File: config.mk
export PLATFORM = ihp-sg13g2
export DESIGN_NAME = vctcxo_ram_arbiter_flat
export DESIGN_NICKNAME = d
export VERILOG_FILES = /design/src/rtl/vctcxo_ram_arbiter_if.sv /design/src/rtl/vctcxo_ram_arbiter.sv /design/src/flat_wrapper.sv
export SDC_FILE = /design/constraint.sdc
export NUM_CORES = 1
export LEC_CHECK = 0
export BUFFER_PORTS_ARGS = -buffer_cell sg13g2_buf_2
export CAP_MARGIN = 10
export CELL_PAD_IN_SITES_DETAIL_PLACEMENT = 0
export CELL_PAD_IN_SITES_GLOBAL_PLACEMENT = 1
export CORE_ASPECT_RATIO = 1.75
export CORE_UTILIZATION = 45
export DETAILED_ROUTE_END_ITERATION = 12
export PLACE_DENSITY_LB_ADDON = 0.05
export SLEW_MARGIN = 20
export SYNTH_ARGS = -nofsm -noshare
export SYNTH_HDL_FRONTEND = slang
export SYNTH_SLANG_ARGS = --single-unit
export TNS_END_PERCENT = 5
File: constraint.sdc
create_clock -name clk -period 5.8 [get_ports clk]
set_input_delay 1.16 -clock clk [delete_from_list [all_inputs] [get_ports clk]]
set_output_delay 1.16 -clock clk [all_outputs]
set_load 0.01 [all_outputs]
File: src/rtl/vctcxo_ram_arbiter_if.sv
// Bundle of the host (Avalon), logger and RAM-side signals around the tamer scratch RAM arbiter.
// Port summary: host_* Avalon byte port, log_* logger push port and pointer status, ram_* single-port RAM.
// Modports: slave = arbiter view, master = surrounding logic / RAM view.
interface vctcxo_ram_arbiter_if;
  // Host (Nios Avalon) side
  logic [7:0]  host_address;
  logic        host_read;
  logic        host_write;
  logic [7:0]  host_writedata;
  logic        host_waitrequest;
  logic [7:0]  host_readdata;
  logic        host_readdatavalid;
  // Logger side
  logic        log_valid;
  logic [31:0] log_data;
  logic        log_ready;
  logic [7:0]  log_wr_ptr;
  logic        log_wrapped;
  // RAM primitive side
  logic [7:0]  ram_address;
  logic        ram_wren;
  logic [7:0]  ram_writedata;
  logic [7:0]  ram_q;

  modport slave (
    input  host_address, host_read, host_write, host_writedata,
    input  log_valid, log_data, ram_q,
    output host_waitrequest, host_readdata, host_readdatavalid,
    output log_ready, log_wr_ptr, log_wrapped,
    output ram_address, ram_wren, ram_writedata
  );

  modport master (
    output host_address, host_read, host_write, host_writedata,
    output log_valid, log_data, ram_q,
    input  host_waitrequest, host_readdata, host_readdatavalid,
    input  log_ready, log_wr_ptr, log_wrapped,
    input  ram_address, ram_wren, ram_writedata
  );
endinterface

File: src/rtl/vctcxo_ram_arbiter.sv
// Shares the vctcxo tamer 256x8 scratch RAM between the Nios host and the tuning-error logger;
// host accesses take 1 cycle, a logged 32-bit sample is written as 4 little-endian bytes over 4 cycles.
// Backpressure: host_waitrequest stalls the host, log_ready is low while the 1-entry holding register is busy.
// Ports: clk, reset (async, active-high), bus (vctcxo_ram_arbiter_if.slave: host_*, log_*, ram_*).
// Optional macro VCTCXO_RAM_ARB_PROTECT_EN: host writes into the log region are accepted but dropped.
module vctcxo_ram_arbiter #(
  parameter logic [7:0] LOG_BASE  = 8'h80,
  parameter int         LOG_WORDS = 32
) (
  input  logic                       clk,
  input  logic                       reset,
  vctcxo_ram_arbiter_if.slave        bus
);

  typedef enum logic [1:0] {IDLE, LOG_B1, LOG_B2, LOG_B3} state_t;
  typedef enum logic {GRANT_HOST, GRANT_LOG} grant_t;

  state_t      state_q, state_d;
  grant_t      last_grant_q, last_grant_d;
  logic [31:0] hold_q, hold_d;
  logic        hold_full_q, hold_full_d;
  logic [7:0]  ptr_q, ptr_d;
  logic        wrapped_q, wrapped_d;
  logic [7:0]  ram_addr_q, ram_addr_d;
  logic [7:0]  ram_wdata_q, ram_wdata_d;
  logic        rdv_q, rdv_d;

  logic        ram_wren;
  logic        host_wait;
  logic        log_ready;
  logic        host_req;
  logic        host_in_log;
  logic [7:0]  log_addr;

  // Byte address of byte 0 of the current log entry.
  assign log_addr = LOG_BASE + (ptr_q << 2);

`ifdef VCTCXO_RAM_ARB_PROTECT_EN
  localparam logic [8:0] LOG_LAST = 9'(int'(LOG_BASE) + 4 * LOG_WORDS - 1);
  assign host_in_log = (bus.host_address >= LOG_BASE) && ({1'b0, bus.host_address} <= LOG_LAST);
`else
  assign host_in_log = 1'b0;
`endif

  // Host request is masked during reset so waitrequest shows its reset value.
  assign host_req  = (bus.host_read | bus.host_write) & ~reset;

  // The holding register frees up in the byte-3 cycle, so a new sample can land right then.
  assign log_ready = ~hold_full_q | (state_q == LOG_B3);

  always_comb begin
    state_d      = state_q;
    last_grant_d = last_grant_q;
    hold_d       = hold_q;
    hold_full_d  = hold_full_q;
    ptr_d        = ptr_q;
    wrapped_d    = wrapped_q;
    ram_addr_d   = ram_addr_q;
    ram_wdata_d  = ram_wdata_q;
    rdv_d        = 1'b0;
    ram_wren     = 1'b0;
    host_wait    = 1'b1;

    unique case (state_q)
      IDLE: begin
        // Round-robin: on contention the side not granted last time wins.
        if (host_req && (!hold_full_q || last_grant_q == GRANT_LOG)) begin
          host_wait    = 1'b0;
          last_grant_d = GRANT_HOST;
          ram_addr_d   = bus.host_address;
          if (bus.host_write) begin
            // Read+write together is a write; no read data returned.
            ram_wdata_d = bus.host_writedata;
            ram_wren    = ~host_in_log;
          end else begin
            rdv_d = 1'b1;
          end
        end else if (hold_full_q) begin
          ram_addr_d  = log_addr;
          ram_wdata_d = hold_q[7:0];
          ram_wren    = 1'b1;
          state_d     = LOG_B1;
        end
      end
      LOG_B1: begin
        ram_addr_d  = log_addr + 8'd1;
        ram_wdata_d = hold_q[15:8];
        ram_wren    = 1'b1;
        state_d     = LOG_B2;
      end
      LOG_B2: begin
        ram_addr_d  = log_addr + 8'd2;
        ram_wdata_d = hold_q[23:16];
        ram_wren    = 1'b1;
        state_d     = LOG_B3;
      end
      LOG_B3: begin
        ram_addr_d   = log_addr + 8'd3;
        ram_wdata_d  = hold_q[31:24];
        ram_wren     = 1'b1;
        hold_full_d  = 1'b0;
        last_grant_d = GRANT_LOG;
        state_d      = IDLE;
        if (ptr_q == 8'(LOG_WORDS - 1)) begin
          ptr_d     = 8'd0;
          wrapped_d = 1'b1;
        end else begin
          ptr_d = ptr_q + 8'd1;
        end
      end
      default: state_d = IDLE;
    endcase

    // Capture after the byte-3 clear so a same-cycle push wins.
    if (bus.log_valid && log_ready) begin
      hold_d      = bus.log_data;
      hold_full_d = 1'b1;
    end
  end

  always_ff @(posedge clk or posedge reset) begin
    if (reset) begin
      state_q      <= IDLE;
      last_grant_q <= GRANT_LOG;
      hold_q       <= '0;
      hold_full_q  <= 1'b0;
      ptr_q        <= '0;
      wrapped_q    <= 1'b0;
      ram_addr_q   <= '0;
      ram_wdata_q  <= '0;
      rdv_q        <= 1'b0;
    end else begin
      state_q      <= state_d;
      last_grant_q <= last_grant_d;
      hold_q       <= hold_d;
      hold_full_q  <= hold_full_d;
      ptr_q        <= ptr_d;
      wrapped_q    <= wrapped_d;
      ram_addr_q   <= ram_addr_d;
      ram_wdata_q  <= ram_wdata_d;
      rdv_q        <= rdv_d;
    end
  end

  // The RAM registers the address itself, so address/data go out combinationally
  // and hold their last value when there is no access.
  assign bus.ram_address        = ram_addr_d;
  assign bus.ram_writedata      = ram_wdata_d;
  assign bus.ram_wren           = ram_wren;
  assign bus.host_waitrequest   = host_wait;
  assign bus.host_readdatavalid = rdv_q;
  assign bus.host_readdata      = rdv_q ? bus.ram_q : 8'h00;
  assign bus.log_ready          = log_ready;
  assign bus.log_wr_ptr         = ptr_q;
  assign bus.log_wrapped        = wrapped_q;

endmodule

File: src/flat_wrapper.sv
// flat-port wrapper written by rule: the top's interface ports become plain ports
module vctcxo_ram_arbiter_flat 
#(
  parameter logic [7:0] LOG_BASE  = 8'h80,
  parameter int         LOG_WORDS = 32
)
  (clk, reset, bus_host_address, bus_host_read, bus_host_write, bus_host_writedata, bus_log_valid, bus_log_data, bus_ram_q, bus_host_waitrequest, bus_host_readdata, bus_host_readdatavalid, bus_log_ready, bus_log_wr_ptr, bus_log_wrapped, bus_ram_address, bus_ram_wren, bus_ram_writedata);
  vctcxo_ram_arbiter_if bus_i ();
  input  logic clk;
  input  logic reset;
  input wire logic [$bits(bus_i.host_address)-1:0] bus_host_address;
  input wire logic [$bits(bus_i.host_read)-1:0] bus_host_read;
  input wire logic [$bits(bus_i.host_write)-1:0] bus_host_write;
  input wire logic [$bits(bus_i.host_writedata)-1:0] bus_host_writedata;
  input wire logic [$bits(bus_i.log_valid)-1:0] bus_log_valid;
  input wire logic [$bits(bus_i.log_data)-1:0] bus_log_data;
  input wire logic [$bits(bus_i.ram_q)-1:0] bus_ram_q;
  output wire logic [$bits(bus_i.host_waitrequest)-1:0] bus_host_waitrequest;
  output wire logic [$bits(bus_i.host_readdata)-1:0] bus_host_readdata;
  output wire logic [$bits(bus_i.host_readdatavalid)-1:0] bus_host_readdatavalid;
  output wire logic [$bits(bus_i.log_ready)-1:0] bus_log_ready;
  output wire logic [$bits(bus_i.log_wr_ptr)-1:0] bus_log_wr_ptr;
  output wire logic [$bits(bus_i.log_wrapped)-1:0] bus_log_wrapped;
  output wire logic [$bits(bus_i.ram_address)-1:0] bus_ram_address;
  output wire logic [$bits(bus_i.ram_wren)-1:0] bus_ram_wren;
  output wire logic [$bits(bus_i.ram_writedata)-1:0] bus_ram_writedata;
  assign bus_i.host_address = bus_host_address;
  assign bus_i.host_read = bus_host_read;
  assign bus_i.host_write = bus_host_write;
  assign bus_i.host_writedata = bus_host_writedata;
  assign bus_i.log_valid = bus_log_valid;
  assign bus_i.log_data = bus_log_data;
  assign bus_i.ram_q = bus_ram_q;
  assign bus_host_waitrequest = bus_i.host_waitrequest;
  assign bus_host_readdata = bus_i.host_readdata;
  assign bus_host_readdatavalid = bus_i.host_readdatavalid;
  assign bus_log_ready = bus_i.log_ready;
  assign bus_log_wr_ptr = bus_i.log_wr_ptr;
  assign bus_log_wrapped = bus_i.log_wrapped;
  assign bus_ram_address = bus_i.ram_address;
  assign bus_ram_wren = bus_i.ram_wren;
  assign bus_ram_writedata = bus_i.ram_writedata;
  vctcxo_ram_arbiter #(.LOG_BASE(LOG_BASE), .LOG_WORDS(LOG_WORDS)) u_core (.clk(clk), .reset(reset), .bus(bus_i));
endmodule
File: ihp-sg13g2_excerpts/config.mk
# Excerpt of ihp-sg13g2/config.mk
# The design's config.mk overrides what is set with ?=.
export DONT_USE_CELLS += \
sg13g2_lgcp_1 \
sg13g2_sighold \
sg13g2_slgcp_1 \
sg13g2_dfrbp_2
export IO_PLACER_V ?= Metal2
export IO_PLACER_H ?= Metal3
export CORE_MARGIN ?= 17.5
export PLACE_DENSITY ?= 0.65
export MIN_ROUTING_LAYER    ?= Metal2
export MAX_ROUTING_LAYER    ?= Metal5
File: ihp-sg13g2_excerpts/tech.lef
# Excerpt of ihp-sg13g2/lef/sg13g2_tech.lef
LAYER Metal2
  TYPE ROUTING ;
  DIRECTION VERTICAL ;
  PITCH 0.48 ;
  WIDTH 0.20 ;
END Metal2
LAYER Metal3
  TYPE ROUTING ;
  DIRECTION HORIZONTAL ;
  PITCH 0.42 ;
  WIDTH 0.20 ;
END Metal3
LAYER Metal4
  TYPE ROUTING ;
  DIRECTION VERTICAL ;
  PITCH 0.48 ;
  WIDTH 0.20 ;
END Metal4
LAYER Metal5
  TYPE ROUTING ;
  DIRECTION HORIZONTAL ;
  PITCH 0.42 ;
  WIDTH 0.20 ;
END Metal5
# Excerpt of ihp-sg13g2/lef/sg13g2_stdcell.lef
SITE CoreSite
  CLASS CORE ;
  SIZE 0.48 BY 3.78 ;
END CoreSite
File: ihp-sg13g2_excerpts/setRC.tcl
# Excerpt of ihp-sg13g2/setRC.tcl
# kohm/um and pF/um, for estimates until the routed wires are extracted.
set_layer_rc -layer Metal2 -resistance 2.53519E-03 -capacitance 1.69121E-04
set_layer_rc -layer Metal3 -resistance 1.54329E-03 -capacitance 1.82832E-04
set_layer_rc -layer Metal4 -resistance 6.31424E-04 -capacitance 1.66454E-04
set_layer_rc -layer Metal5 -resistance 6.84051E-04 -capacitance 8.57431E-05
set_wire_rc -signal -resistance 2.07259E-03 -capacitance 1.73072E-04
set_wire_rc -clock -resistance 2.48603E-03 -capacitance 1.44812E-04
File: ihp-sg13g2_excerpts/cells.lib
/* Excerpt of the cell library that the flow read, with its values unchanged. It holds, for a
   selection of cell families, the type with the most instances after synthesis of the first run.
   Some cells of the worst setup path after synthesis of the first run are included. Some of that
   path's arcs have their delay table, with only the index points near the path's slews and loads.
   Of an arc's conditions, only those that set its delay on the path are kept. The other tables are
   samples, cut to their first index points. Everything else is left out. */
/* ihp-sg13g2/lib/sg13g2_stdcell_typ_1p20V_25C.lib */
library (sg13g2_stdcell_typ_1p20V_25C) {
  delay_model : table_lookup;
  capacitive_load_unit (1,pf);
  leakage_power_unit : "1pW";
  time_unit : "1ns";
  voltage_unit : "1V";
  input_threshold_pct_fall : 50;
  input_threshold_pct_rise : 50;
  nom_temperature : 25;
  nom_voltage : 1.2;
  output_threshold_pct_fall : 50;
  output_threshold_pct_rise : 50;
  slew_lower_threshold_pct_fall : 20;
  slew_lower_threshold_pct_rise : 20;
  slew_upper_threshold_pct_fall : 80;
  slew_upper_threshold_pct_rise : 80;
  operating_conditions (sg13g2_stdcell_typ_1p20V_25C) {
    process : 1;
    temperature : 25;
    voltage : 1.2;
  }
  power_lut_template (POWER_7x7ds1) {
    variable_1 : input_transition_time;
    variable_2 : total_output_net_capacitance;
  }
  lu_table_template (TIMING_DELAY_7x7ds1) {
    variable_1 : input_net_transition;
    variable_2 : total_output_net_capacitance;
  }
  power_lut_template (passive_POWER_7x1ds1) {
    variable_1 : input_transition_time;
  }
  cell (sg13g2_dfrbpq_1) {
    area : 48.9888;
    cell_leakage_power : 510.516;
    pin (Q) {
      direction : "output";
      function : "IQ";
    }
    pin (CLK) {
      direction : "input";
      capacitance : 0.00276968;
      internal_power () {
        rise_power (passive_POWER_7x1ds1) {
          index_1 ("0.0186, 0.0966");
          values ( \
            "0.0110468, 0.0106605" \
          );
        }
      }
    }
    pin (D) {
      direction : "input";
      capacitance : 0.00141962;
    }
    pin (RESET_B) {
      direction : "input";
      capacitance : 0.00508666;
    }
    ff (IQ,IQN) {
      clear : "RESET_B'";
      clocked_on : "CLK";
      next_state : "D";
    }
  }
  cell (sg13g2_inv_1) {
    area : 5.4432;
    cell_leakage_power : 63.0032;
    pin (Y) {
      direction : "output";
      function : "!(A)";
      timing () {
        related_pin : "A";
        timing_sense : negative_unate;
        timing_type : combinational;
        cell_rise (TIMING_DELAY_7x7ds1) {
          index_1 ("0.0186, 0.0966, 0.174");
          index_2 ("0.108, 0.18, 0.3");
          values ( \
            "0.318905, 0.518173, 0.849492", \
            "0.363448, 0.563548, 0.894211", \
            "0.405855, 0.604919, 0.93662" \
          );
        }
      }
    }
    pin (A) {
      direction : "input";
      capacitance : 0.00286745;
    }
  }
  cell (sg13g2_mux2_1) {
    area : 18.144;
    cell_leakage_power : 246.339;
    pin (X) {
      direction : "output";
      function : "(!S*A0)+(S*A1)";
      timing () {
        related_pin : "S";
        timing_sense : positive_unate;
        timing_type : combinational;
        when : "(!A0 * A1)";
        cell_fall (TIMING_DELAY_7x7ds1) {
          index_1 ("0.3294, 0.6408");
          index_2 ("0.001, 0.0234");
          values ( \
            "0.194421, 0.265247", \
            "0.242293, 0.319649" \
          );
        }
      }
      internal_power () {
        related_pin : "S";
        rise_power (POWER_7x7ds1) {
          index_1 ("0.0186, 0.0966");
          index_2 ("0.001, 0.0234, 0.039");
          values ( \
            "0.00907677, 0.00945737, 0.00948487", \
            "0.00898543, 0.00934673, 0.00940513" \
          );
        }
      }
    }
    pin (A0) {
      direction : "input";
      capacitance : 0.00278055;
    }
    pin (A1) {
      direction : "input";
      capacitance : 0.00288461;
    }
    pin (S) {
      direction : "input";
      capacitance : 0.00505031;
    }
  }
  cell (sg13g2_nand2_1) {
    area : 7.2576;
    pin (Y) {
      direction : "output";
      function : "!(A*B)";
      timing () {
        related_pin : "A";
        timing_sense : negative_unate;
        timing_type : combinational;
        cell_fall (TIMING_DELAY_7x7ds1) {
          index_1 ("1.263, 2.5074");
          index_2 ("0.001, 0.0234, 0.039");
          values ( \
            "0.142924, 0.458353, 0.594399", \
            "0.191579, 0.617376, 0.80621" \
          );
        }
      }
    }
    pin (A) {
      direction : "input";
      capacitance : 0.00288593;
    }
    pin (B) {
      direction : "input";
      capacitance : 0.00297812;
    }
  }
  cell (sg13g2_nand3_1) {
    area : 9.072;
    cell_leakage_power : 87.1848;
    pin (Y) {
      direction : "output";
      function : "!(A*B*C)";
    }
    pin (A) {
      direction : "input";
      capacitance : 0.00287977;
    }
    pin (B) {
      direction : "input";
      capacitance : 0.00300949;
    }
    pin (C) {
      direction : "input";
      capacitance : 0.00297917;
    }
  }
  cell (sg13g2_nor2_1) {
    area : 7.2576;
    cell_leakage_power : 82.9235;
    pin (Y) {
      direction : "output";
      function : "!(A+B)";
    }
    pin (A) {
      direction : "input";
      capacitance : 0.00304068;
    }
    pin (B) {
      direction : "input";
      capacitance : 0.00291906;
    }
  }
  cell (sg13g2_o21ai_1) {
    area : 9.072;
    pin (Y) {
      direction : "output";
      function : "!((A1+A2)*B1)";
      timing () {
        related_pin : "A2";
        timing_sense : negative_unate;
        timing_type : combinational;
        cell_rise (TIMING_DELAY_7x7ds1) {
          index_1 ("0.0186, 0.0966");
          index_2 ("0.001, 0.0234");
          values ( \
            "0.0584838, 0.216364", \
            "0.0878974, 0.251992" \
          );
        }
      }
    }
    pin (A1) {
      direction : "input";
      capacitance : 0.00337155;
    }
    pin (A2) {
      direction : "input";
      capacitance : 0.0033406;
    }
    pin (B1) {
      direction : "input";
      capacitance : 0.00320963;
    }
  }
}
* Use of the excerpt's cells after synthesis of the first run
Instances and area:
- dfrbpq_1 | count 62, area of all instances 3037.3 um2
- mux2_1 | count 43, area of all instances 780.2 um2
- nand3_1 | count 22, area of all instances 199.6 um2
- nand2_1 | count 18, area of all instances 130.6 um2
- nor2_1 | count 15, area of all instances 108.9 um2
- inv_1 | count 10, area of all instances 54.4 um2
- o21ai_1 | count 5, area of all instances 45.4 um2
- other types (17) | count 82, area of all instances 975.8 um2
- total | count 257, area of all instances 5332.2 um2

* Slew, load and delay along the worst setup path after synthesis of the first run
Ideal clock, no wire load.
Launch: path type input port to output port, arrival at the input port 1.1600 ns
Arcs:
- inv_1 | timing arc A to Y, transitions fall to rise, slew at the input 0.0000 ns, load 0.3218 pF, cell delay 0.8991 ns
- nand2_1 | timing arc A to Y, transitions rise to fall, slew at the input 1.2993 ns, load 0.0243 pF, cell delay 0.4710 ns
- mux2_1 | timing arc S to X, transitions fall to fall, slew at the input 0.3808 ns, load 0.0032 pF, cell delay 0.2092 ns
- o21ai_1 | timing arc A2 to Y, transitions fall to rise, slew at the input 0.0366 ns, load 0.0114 pF, cell delay 0.1393 ns
End of the path: data arrival time 2.8787 ns, data required time 4.6400 ns, setup slack 1.7613 ns

==> results of run 1 <==
flip-flops by register name, summed over array words and instances, names as in the netlist:
signal and cells:
u_core.state_q 2, u_core.hold_full_q 1, u_core.ram_wdata_q 8, u_core.bus.log_wrapped 1, u_core.bus.log_wr_ptr 8, u_core.last_grant_q 1
u_core.ram_addr_q 8, u_core.bus.host_readdatavalid 1, u_core.hold_q 32
routing by layer:
layer / part of all wire (%) / global-route usage [%] / up-vias
Metal1: - / - / 1227
Metal5: 0.0087 / 0 / -
Metal3: 38 / 10.35 / 29
Metal2: 61 / 22.71 / 1013
Metal4: 0.85 / 0 / 2
through the flow:
step	hold slack (ns)	util [%]	cell area (um^2)	std cells
after floorplan	0.2876	-	5333	257
after global placement	0.2718	54.04	6167	364
after detailed placement	0.2772	54.04	6167	364
after CTS	0.2833	60.70	6927	383
after global routing	0.2947	60.70	6927	383
final	0.2782	60.70	6927	383
cell families (layout without fill, tap and decap cells):
kind of cell | after synthesis | count (layout)
xor gates and xnor gates | 8 | 8
DFF | 62 | 62
muxes | 43 | 43
AOI/OAI and AO/OA | 28 | 28
and+or+nand+nor | 91 | 91
buffers and inverters | 25 | 151
worst reg2reg max path, delay by kind of cell (launching register included):
family | cells | stage delay [ns]
buffers and inverters | 3 | 0.67
multiplexers | 1 | 0.21
flip-flops | 1 | 0.23
AND/OR/NAND/NOR | 3 | 0.38
power breakdown:
| group | internal (mW) | switching, mW | total (mW) |
|---|---|---|---|
| clock | 0.413 | 0.152 | 0.565 |
| sequential | 0.858 | 0.0683 | 0.926 |
| combinational | 0.256 | 0.258 | 0.514 |
final cells by class:
cell class | count | area share [%]
clock buffer | 17 | 10.82
clock inverter | 2 | 0.1572
inverter | 10 | 0.7858
multi-input combinational | 170 | 29.07
sequential | 62 | 43.85
timing repair buffer | 122 | 15.32
final timing paths:
kind | startpoint | endpoint | slack [ns]
worst max-delay path | reset | bus_ram_address[4] | 2.57
max in group asynchronous | reset | u_core.hold_q[26] | 3.61
worst min-delay path | u_core.bus.log_wrapped | u_core.bus.log_wrapped | 0.28
worst max register to register | u_core.state_q[1] | u_core.hold_q[19] | 4.18
min in group asynchronous | reset | u_core.bus.host_readdatavalid | 1.19
worst min register to register | u_core.bus.log_wrapped | u_core.bus.log_wrapped | 0.28
placed cells by master (no fill, tap or decap), drive strengths merged, types with 2 or more instances in the layout:
cell    instances
and2            9
nand4          17
nand3          22
nor2           15
a21o            2
dfrbpq         62
buf           139
nand2b          2
mux2           43
a21oi           8
a221oi          5
o21ai           5
nor3            2
inv            12
a22oi           8
nand2          18
or2             2
xnor2           7
and4            2
==> flow_summary.rst, run 1 <==
.. list-table::
   :header-rows: 1

   * - Metric
     - Value
   * - Outcome
     - complete, but fails checks
   * - Failing checks
     - max-fanout violations
   * - Worst-case reg-to-reg path depth
     - 7
   * - Chain of cells forming the critical path
     - buf_2, nor2_1, a21oi_1, nand2b_1, a221oi_1, buf_2
   * - Routed length on Metal4
     - roughly 97 um
   * - Data arrival, critical path
     - 2.07 ns
   * - Synthesized area per cell
     - 20.75 um^2
   * - Syn Inst Count
     - about 260
   * - Most used DFF post-synth
     - dfrbpq_1
   * - Root Buffer
     - buf_8
   * - Top Ports
     - 98
   * - Number of setup buffers added after CTS
     - 0
   * - Fraction of layout instances using a drive strength above 1
     - 30.29%
   * - CP endpoint kind
     - primary output
   * - DRC violation count after routing
     - 0
   * - Total of max-cap violations
     - 0
   * - Unrepaired setup endpoints after global routing
     - false
   * - Core Region
     - between 10000 and 15000 um^2
   * - Total nets after synthesis
     - between 300 and 400
   * - Final period demand of the worst path
     - 3.235 ns
   * - Vias per Instance
     - 5.930
   * - Clock-pin slew of the registers on the worst-case setup and hold paths
     - 0.03 ns
   * - Maximum resistive drop on vdd
     - 2.433 mV
   * - Area of the die
     - 21000 um^2
   * - Max_slew headroom
     - a little under nine tenths
   * - Biggest area contributors in the synthesized netlist
     - dfrbpq_1 (57%), mux2_1 (15%), nand3_1 (3.7%)
   * - Min-Delay Path Class
     - reg2reg
   * - Overall via count from detail_route
     - 2271
   * - Crit-path max FO
     - 5
   * - Iter 0 DRT Violations
     - 135
   * - Number of buffers inserted by port buffering
     - 97
   * - Required time of the critical path
     - 4.64 ns
   * - Number of warnings issued by yosys
     - 1
   * - Area Growth Syn to Fin
     - 29.91%
   * - Sum of overflow across all layers after global routing
     - 0
   * - Slew at the pin closest to its max-slew limit
     - 0.3467 ns
   * - Final total power
     - ~2 mW
   * - Most common cell in the synthesized netlist
     - dfrbpq_1
   * - Number of library cell types mapped by synthesis
     - 24
   * - Yosys top cell area share
     - 56.96%
   * - Critical path class
     - in2out
   * - Pins over their slew limit
     - 0
   * - Number of buffers between clock root and the deepest sink
     - 2
   * - Post-synthesis instance area
     - roughly 5300 um^2
   * - Sequential cell area in the final layout
     - between 3000 and 4000 um^2
   * - Gates resized, CTS repair
     - 0
   * - First-pass GRT wire length
     - 17160 um
   * - Number of filler instances in the final layout
     - 592
   * - Highest cell delay on the worst timing path
     - 0.23 ns
   * - Most frequent cells after synthesis
     - dfrbpq_1 (62), mux2_1 (43), nand3_1 (22), nand2_1 (18), nand4_1 (17)
   * - Gate family responsible for the most delay along the worst path
     - compound AO/OA/AOI/OAI gates
   * - Area fraction in and, or, nand and nor cells after synthesis
     - between 10% and 20%
   * - Worst hold path depth
     - 1
   * - Share of the clock period used by the worst path after layout
     - 55.77%
   * - N_diodes
     - 0
   * - CTS HTree Levels
     - 4
   * - CTS tree
     - built
   * - Average wire per cell in the routed design
     - 29.87 um
   * - Pins over their fanout limit
     - 1
   * - Slowest CP cell
     - a221oi_1
   * - Tapcells inserted
     - 0
   * - Total of hold buffers inserted after clock tree synthesis
     - 0
   * - Number of nets in the layout
     - 444
   * - Xor and xnor area share after synthesis
     - 2.178%
   * - Share of cell area taken by muxes after synthesis
     - 14.63%
   * - DIE HEIGHT
     - 179.0 um
   * - Total power divided by cell area
     - 289.4 nW/um^2
   * - GRT Overall Usage
     - under 10%
   * - Clock net sink count
     - 62
   * - Length of routed Metal3 wiring
     - 4328 um
   * - Initial cell density of the core
     - a little under half
   * - Number of detailed-routing iterations run before antenna repair
     - 4
   * - Startpoint type of the worst setup path
     - primary input
   * - Clock buffers created by TritonCTS
     - 17
   * - Weighted congestion at the end of routability-driven global placement
     - roughly 0.52
   * - Skew-Pair Late Insertion Delay
     - 0.29 ns
   * - Detailed-routing wirelength on Metal2
     - ~7000 um
   * - ANT nets after route
     - 0
   * - Hold Vio Cnt, Final
     - 0
   * - Area of combinational cells with multiple inputs
     - 2014 um^2
   * - Setup TNS after final layout
     - 0 ns
   * - Register bit count reported by yosys
     - 62
   * - Leakage power
     - 333.6 nW
   * - Number of antenna violations at the first check in global routing
     - 0
   * - Horiz. Die Dim
     - 117.3 um
   * - Share of the synthesized area in compound gates (AO/OA/AOI/OAI)
     - 5.677%
   * - Worst path buffer plus inverter count
     - 2
   * - Combinational family with the most area after synthesis
     - simple AND/OR/NAND/NOR gates
   * - # rows
     - 37
   * - Pin count of the biggest net entering global routing
     - 17
   * - Post-Place Worst Slack
     - around 2.6 ns
   * - Cell occurring most often along the worst timing path
     - buf_2
   * - Highest clock rate
     - a little over 300 MHz
   * - Number of global-route vias before repair
     - 2353
   * - Sequential cell area fraction in the yosys report
     - 56.96%
   * - Number of setup violations in the final report
     - 0
   * - Library cell occupying the most area in the post-synthesis netlist
     - dfrbpq_1
   * - Routed Wire Length
     - 11440 um
   * - Clock skew after layout
     - 0.006084 ns
   * - Total half-perimeter wirelength after legalization and detailed placement
     - 9109 um
   * - Worst Setup Slack, final
     - between 2 and 3 ns
   * - Critical path depth
     - 6
Power figures use the tool's default switching activity.
==> inputs of run 2 (changes only) <==
Settings changed: CORE_UTILIZATION 45 to 42.
Clock period 5.8 ns to 3.1 ns, I/O delays scaled along.
==> run 2 against run 1 <==
  * The run still ends with max-fanout violations unresolved
  * Sequential power grew 87%
  * Setup slack lost 1.7 ns
  * Sequential share of layout area is essentially flat
  * Combinational power grew 89%
  * Clock skew shrank 0.0016 ns
  * First-iteration DRC count grew 5.9%
  * Critical path type is now reg2out
==> flow_summary.rst, run 2 (synthesized netlist as in run 1, its figures left out) <==
.. list-table::
   :header-rows: 1

   * - Metric
     - Value
   * - Horiz. Die Dim
     - 120.2 um (+2.5%)
   * - Chain of cells forming the critical path
     - buf_1, buf_1, mux2_1, a22oi_1, nand4_1, buf_2
   * - Largest reg by FF count
     - u_core.hold_q
   * - Most frequent cells in the layout
     - buf_2 (97), dfrbpq_1 (62), mux2_1 (43), buf_1 (26), nand3_1 (22)
   * - Total power divided by cell area
     - 541.5 nW/um^2 (+87%)
   * - ANT nets after route
     - 0 (unchanged)
   * - N_diodes
     - 0 (unchanged)
   * - Number of detailed-routing iterations run before antenna repair
     - 4 (unchanged)
   * - Most common cell after layout, fill and taps aside
     - buf_2
   * - CTS HTree Levels
     - 4 (unchanged)
   * - Number of buffers between clock root and the deepest sink
     - 2 (unchanged)
   * - Pins over their slew limit
     - 0 (unchanged)
   * - Clock net sink count
     - 62 (unchanged)
   * - Worst Setup Slack, final
     - 0.8170 ns (-1.748 ns)
   * - Number of nets in the layout
     - 445 (+0.23%)
   * - Failing checks
     - max-fanout violations
   * - Overall via count from detail_route
     - 2265 (-0.26%)
   * - Number of setup buffers added after CTS
     - 0 (unchanged)
   * - Flop pwr share
     - 46.0% (-0.2 points)
   * - Gates resized, CTS repair
     - 0 (unchanged)
   * - Clock buffers created by TritonCTS
     - 17 (unchanged)
   * - # rows
     - 39 (+5.4%)
   * - Initial cell density of the core
     - 42.82% (-3.9 points)
   * - Crit-path max FO
     - 8 (+3)
   * - Weighted congestion at the end of routability-driven global placement
     - 0.5207 (-0.42%)
   * - Share of the clock period used by the worst path after layout
     - 73.64%
   * - Skew-Pair Late Insertion Delay
     - 0.29 ns (about the same)
   * - Unrepaired setup endpoints after global routing
     - false
   * - Switching power
     - 897.2 uW (+87%)
   * - Highest clock rate
     - 438.0 MHz
   * - Required time of the critical path
     - 2.48 ns (-2.16 ns)
   * - Number of global-route vias before repair
     - 2369 (+0.68%)
   * - Number of flip-flops in the largest register
     - 32 (unchanged)
   * - Average wire per cell in the routed design
     - 30.62 um (+2.5%)
   * - Area Growth Syn to Fin
     - 30.04%
   * - Switching power share of the total
     - 23.89% (+0.025 points)
   * - Leakage power
     - 390.6 nW (+17%)
   * - Pins over their fanout limit
     - 1 (unchanged)
   * - Startpoint type of the worst setup path
     - register
   * - Outcome
     - complete, but fails checks
   * - Total of max-cap violations
     - 0 (unchanged)
   * - Fraction of layout instances using a drive strength above 1
     - 30.21% (-0.079 points)
   * - Number of antenna violations at the first check in global routing
     - 0 (unchanged)
   * - DIE HEIGHT
     - 184.1 um (+2.8%)
   * - Root Buffer
     - buf_8
   * - Iter 0 DRT Violations
     - 143 (+5.9%)
   * - Clock-pin slew of the registers on the worst-case setup and hold paths
     - 0.03 ns (about the same)
   * - Core Region
     - 12450 um^2 (+9.1%)
   * - Routed Wire Length
     - 11760 um (+2.8%)
   * - Clock skew after layout
     - 0.004526 ns (-0.001557 ns)
   * - Maximum resistive drop on vdd
     - 5.908 mV (+140%)
   * - Highest cell delay on the worst timing path
     - 0.28 ns (+0.05 ns)
   * - Number of buffers inserted by port buffering
     - 97 (unchanged)
   * - CTS tree
     - built
   * - Min-Delay Path Class
     - reg2reg
   * - Comb pwr share
     - 25.9% (+0.3 points)
   * - Power Internal
     - 2.857 mW (+87%)
   * - Area of the die
     - 22120 um^2 (+5.4%)
   * - DRC violation count after routing
     - 0 (unchanged)
   * - Sum of overflow across all layers after global routing
     - 0 (unchanged)
   * - Top Ports
     - 98 (unchanged)
   * - Setup TNS after final layout
     - 0 ns (unchanged)
   * - Hold Vio Cnt, Final
     - 0 (unchanged)
   * - Vias per Instance
     - 5.898 (-0.52%)
   * - Post-Place Worst Slack
     - 0.9201 ns (-1.635 ns)
   * - Critical path class
     - reg2out
   * - Final period demand of the worst path
     - 2.283 ns
   * - Slew at the pin closest to its max-slew limit
     - 0.3666 ns (+0.01987 ns)
   * - Tapcells inserted
     - 0 (unchanged)
   * - Max_slew headroom
     - 85.38% (-0.79 points)
   * - Slowest CP cell
     - buf_1
   * - First-pass GRT wire length
     - 17520 um (+2.1%)
   * - Total half-perimeter wirelength after legalization and detailed placement
     - 9552 um (+4.9%)
   * - Number of setup violations in the final report
     - 0 (unchanged)
   * - CP endpoint kind
     - primary output
   * - Total of hold buffers inserted after clock tree synthesis
     - 0 (unchanged)
   * - GRT Overall Usage
     - 7.667% (-0.16 points)
   * - Data arrival, critical path
     - 1.66 ns (-0.41 ns)
   * - Clock share of power
     - 28.1% (about the same)
   * - Cell occurring most often along the worst timing path
     - buf_1
   * - Pin count of the biggest net entering global routing
     - 17 (unchanged)
==> run 2: per-stage QoR <==
step	hold WS, ns	power (mW)	cells	util [%]	instance area (um^2)
floorplan	0.2876	2.399	257	-	5333
detailed placement	0.2741	2.729	365	49.58	6174
CTS	0.2835	3.793	384	55.68	6935
finish	0.2813	3.755	384	55.68	6935
global placement	0.2699	2.722	365	49.58	6174
global route	0.2984	3.943	384	55.68	6935
==> run 2: critical path: cells and delay by family (launching register included) <==
kind | cells | cell delay (ns)
buffers and inverters | 3 | 0.58
muxes | 1 | 0.23
DFF | 1 | 0.21
and+or+nand+nor | 1 | 0.18
AOI/OAI and AO/OA | 1 | 0.17
==> run 2: power by group through the flow <==
| stage | Clock (mW) | Combinational [mW] | Sequential [mW] |
|---|---|---|---|
| 3_5_place_dp | 0 | 0.989 | 1.74 |
| 2_1_floorplan | 0 | 0.694 | 1.71 |
| 5_1_grt | 1.11 | 1.07 | 1.76 |
| 3_3_place_gp | 0 | 0.982 | 1.74 |
| 4_1_cts | 1.07 | 0.990 | 1.73 |
| 6_report | 1.06 | 0.973 | 1.73 |
==> run 2: worst paths after layout <==
path	end	startpoint	cells after the start	slack, ns
setup / recovery	bus_ram_writedata[2]	u_core.state_q[1]	6	0.82
hold / removal	u_core.bus.log_wrapped	u_core.bus.log_wrapped	1	0.28
min in group asynchronous	u_core.bus.host_readdatavalid	reset	2	0.71
hold reg to reg	u_core.bus.log_wrapped	u_core.bus.log_wrapped	1	0.28
setup reg to reg	u_core.hold_q[2]	u_core.state_q[0]	8	1.29
max in group asynchronous	u_core.hold_q[21]	reset	6	1.43
==> run 2: cell type report <==
class	instances	area (um^2)
Clock inverter	2	10.89
Clock buffer	17	749.3
Fill cell	699	5519
Sequential cell	62	3037
Timing Repair Buffer	123	1069
Multi-Input combinational cell	170	2014
Inverter	10	54.43
==> run 2: per-layer routing <==
metal	up-vias	wire length [um]	global-route usage, %	part of all wire [%]
Metal4	0	261	0	2.2
Metal5	-	0	0	0
Metal1	1232	-	-	-
Metal3	38	4341	9.641	37
Metal2	995	7155	22.42	61
==> inputs of run 3 (changes only) <==
Settings changed: CORE_UTILIZATION 42 to 38.
Clock period 3.1 ns to 2 ns, I/O delays scaled along.
==> run 3 against run 2 <==
  * The run still ends with max-fanout violations unresolved
  * Clock power rose by 54%
  * Register-to-register slack worse by 0.73 ns
  * Critical path type unchanged
  * Largest power group unchanged
  * Via count increased by 1.2%
  * Wire length up 1.3%
==> flow_summary.rst, run 3 (synthesized netlist as in run 1, its figures left out) <==
.. list-table::
   :header-rows: 1

   * - Metric
     - Value
   * - CP endpoint kind
     - primary output
   * - Crit-path max FO
     - 8 (unchanged)
   * - Largest reg by FF count
     - u_core.hold_q
   * - Top Ports
     - 98 (unchanged)
   * - Total of hold buffers inserted after clock tree synthesis
     - 0 (unchanged)
   * - Required time of the critical path
     - 1.60 ns (-0.88 ns)
   * - Startpoint type of the worst setup path
     - register
   * - First-pass GRT wire length
     - 17970 um (+2.6%)
   * - Hold Vio Cnt, Final
     - 0 (unchanged)
   * - Area of the die
     - 23880 um^2 (+7.9%)
   * - Number of flip-flops in the largest register
     - 32 (unchanged)
   * - Number of buffers between clock root and the deepest sink
     - 2 (unchanged)
   * - Detailed-routing wirelength on Metal2
     - 7107 um (-0.67%)
   * - Number of setup buffers added after CTS
     - 0 (unchanged)
   * - Total of max-cap violations
     - 0 (unchanged)
   * - Final core utilization
     - 50.37% (-5.3 points)
   * - DIE HEIGHT
     - 191.7 um (+4.2%)
   * - Leakage power
     - 481.1 nW (+23%)
   * - Iter 0 DRT Violations
     - 136 (-4.9%)
   * - Maximum resistive drop on vdd
     - 5.481 mV (-7.2%)
   * - Sum of overflow across all layers after global routing
     - 0 (unchanged)
   * - Most common cell after layout, fill and taps aside
     - buf_2
   * - Horiz. Die Dim
     - 124.5 um (+3.6%)
   * - Number of nets in the layout
     - 448 (+0.67%)
   * - Overall via count from detail_route
     - 2292 (+1.2%)
   * - Clock skew after layout
     - 0.005177 ns (+0.0006503 ns)
   * - Highest clock rate
     - 535.4 MHz
   * - Initial cell density of the core
     - 38.54% (-4.3 points)
   * - Total half-perimeter wirelength after legalization and detailed placement
     - 9626 um (+0.78%)
   * - Fraction of layout instances using a drive strength above 1
     - 30.75% (+0.54 points)
   * - Failing checks
     - max-fanout violations
   * - Skew-Pair Late Insertion Delay
     - 0.29 ns (about the same)
   * - # rows
     - 41 (+5.1%)
   * - Clock net sink count
     - 62 (unchanged)
   * - Chain of cells forming the critical path
     - buf_4, buf_1, mux2_1, a22oi_1, nand4_1, buf_2
   * - Average wire per cell in the routed design
     - 30.76 um (+0.47%)
   * - Vias per Instance
     - 5.922 (+0.41%)
   * - Clock-pin slew of the registers on the worst-case setup and hold paths
     - 0.03 ns (about the same)
   * - Slowest CP cell
     - dfrbpq_1
   * - Outcome
     - complete, but fails checks
   * - CTS tree
     - built
   * - Core Region
     - 13840 um^2 (+11%)
   * - Number of detailed-routing iterations run before antenna repair
     - 4 (unchanged)
   * - Length of routed Metal3 wiring
     - 4577 um (+5.4%)
   * - Max_slew headroom
     - 86.26% (+0.88 points)
   * - Tapcells inserted
     - 0 (unchanged)
   * - Share of the clock period used by the worst path after layout
     - 93.40%
   * - Area Growth Syn to Fin
     - 30.69%
   * - Number of buffers inserted by port buffering
     - 97 (unchanged)
   * - Routed Wire Length
     - 11900 um (+1.3%)
   * - Clock buffers created by TritonCTS
     - 17 (unchanged)
   * - Min-Delay Path Class
     - in2reg
   * - ANT nets after route
     - 0 (unchanged)
   * - Number of setup violations in the final report
     - 0 (unchanged)
   * - CTS HTree Levels
     - 4 (unchanged)
   * - DRC violation count after routing
     - 0 (unchanged)
   * - N_diodes
     - 0 (unchanged)
   * - Most frequent cells in the layout
     - buf_2 (97), dfrbpq_1 (62), mux2_1 (43), buf_1 (28), nand3_1 (22)
   * - Critical path class
     - reg2out
   * - GRT Overall Usage
     - 7.283% (-0.38 points)
   * - Data arrival, critical path
     - 1.47 ns (-0.19 ns)
   * - Routed length on Metal4
     - 219 um (-16%)
   * - Final total power
     - 5.838 mW (+55%)
   * - Number of global-route vias before repair
     - 2413 (+1.9%)
   * - Pin count of the biggest net entering global routing
     - 17 (unchanged)
   * - Unrepaired setup endpoints after global routing
     - true
   * - Gate family responsible for the most delay along the worst path
     - buffers and inverters
   * - Slew at the pin closest to its max-slew limit
     - 0.3446 ns (-0.02196 ns)
   * - Setup TNS after final layout
     - 0 ns (unchanged)
   * - Final period demand of the worst path
     - about 1.9 ns
   * - Number of filler instances in the final layout
     - 784 (+12%)
   * - Worst path buffer plus inverter count
     - 3 (unchanged)
   * - Pins over their slew limit
     - 0 (unchanged)
   * - Root Buffer
     - buf_8
   * - Weighted congestion at the end of routability-driven global placement
     - 0.5454 (+4.7%)
   * - Pins over their fanout limit
     - 1 (unchanged)
   * - Number of antenna violations at the first check in global routing
     - 0 (unchanged)
   * - Total power divided by cell area
     - 837.7 nW/um^2 (+55%)
   * - Sequential cell area in the final layout
     - 3037 um^2 (unchanged)
   * - Area of combinational cells with multiple inputs
     - 2018 um^2 (+0.18%)
   * - Highest cell delay on the worst timing path
     - 0.28 ns (about the same)
==> run 3: changes by cell type in the layout (fill, tap and decap cells not counted), sizes merged <==
cell,delta
buf,+3
==> run 3: where the power goes <==
group	internal, mW	switching [mW]
clock network	1.20	0.433
logic	0.761	0.749
registers	2.49	0.210
total	4.44	1.39
==> run 3: worst paths after layout <==
kind / startpoint / endpoint / slack (ns) / depth (start not counted)
setup / recovery: u_core.state_q[1] / bus_ram_writedata[7] / 0.13 / 6
hold / removal: bus_host_write / u_core.bus.host_readdatavalid / 0.25 / 2
setup reg to reg: u_core.state_q[0] / u_core.hold_q[2] / 0.56 / 6
hold reg to reg: u_core.bus.log_wrapped / u_core.bus.log_wrapped / 0.28 / 1
max in group asynchronous: reset / u_core.bus.log_wr_ptr[5] / 0.68 / 6
min in group asynchronous: reset / u_core.ram_addr_q[7] / 0.42 / 2
==> run 3: per-layer routing <==
metal	share of wire, %	track usage, %	vias to the layer above
Metal1	-	-	1232
Metal2	60	20.87	1020
Metal3	38	9.635	40
Metal4	1.8	0.1808	0
Metal5	0	0	-
==> run 3: metrics by stage <==
stage / cell area (um^2) / std cells / hold slack [ns] / worst slack (ns)
after floorplan: 5334 / 257 / 0.2876 / 0.07022
after global placement: 6200 / 368 / 0.2730 / 0.2889
after detailed placement: 6200 / 368 / 0.2772 / 0.2666
after CTS: 6960 / 387 / 0.2402 / 0.08701
after global routing: 6969 / 387 / 0.2330 / -0.001969
final: 6969 / 387 / 0.2511 / 0.1321
==> run 3: layout make-up <==
| class | count | area share [%] |
|---|---|---|
| Sequential cell | 62 | 43.58 |
| Multi-Input combinational cell | 170 | 28.95 |
| Timing Repair Buffer | 126 | 15.75 |
| Clock buffer | 17 | 10.75 |
| Inverter | 10 | 0.8071 |
| Clock inverter | 2 | 0.1562 |
==> run 3: repair_timing <==
item,in CTS,in global routing
setup endpoints to repair,0,4
resized for setup,0,2
endpoints found under the hold margin,0,0
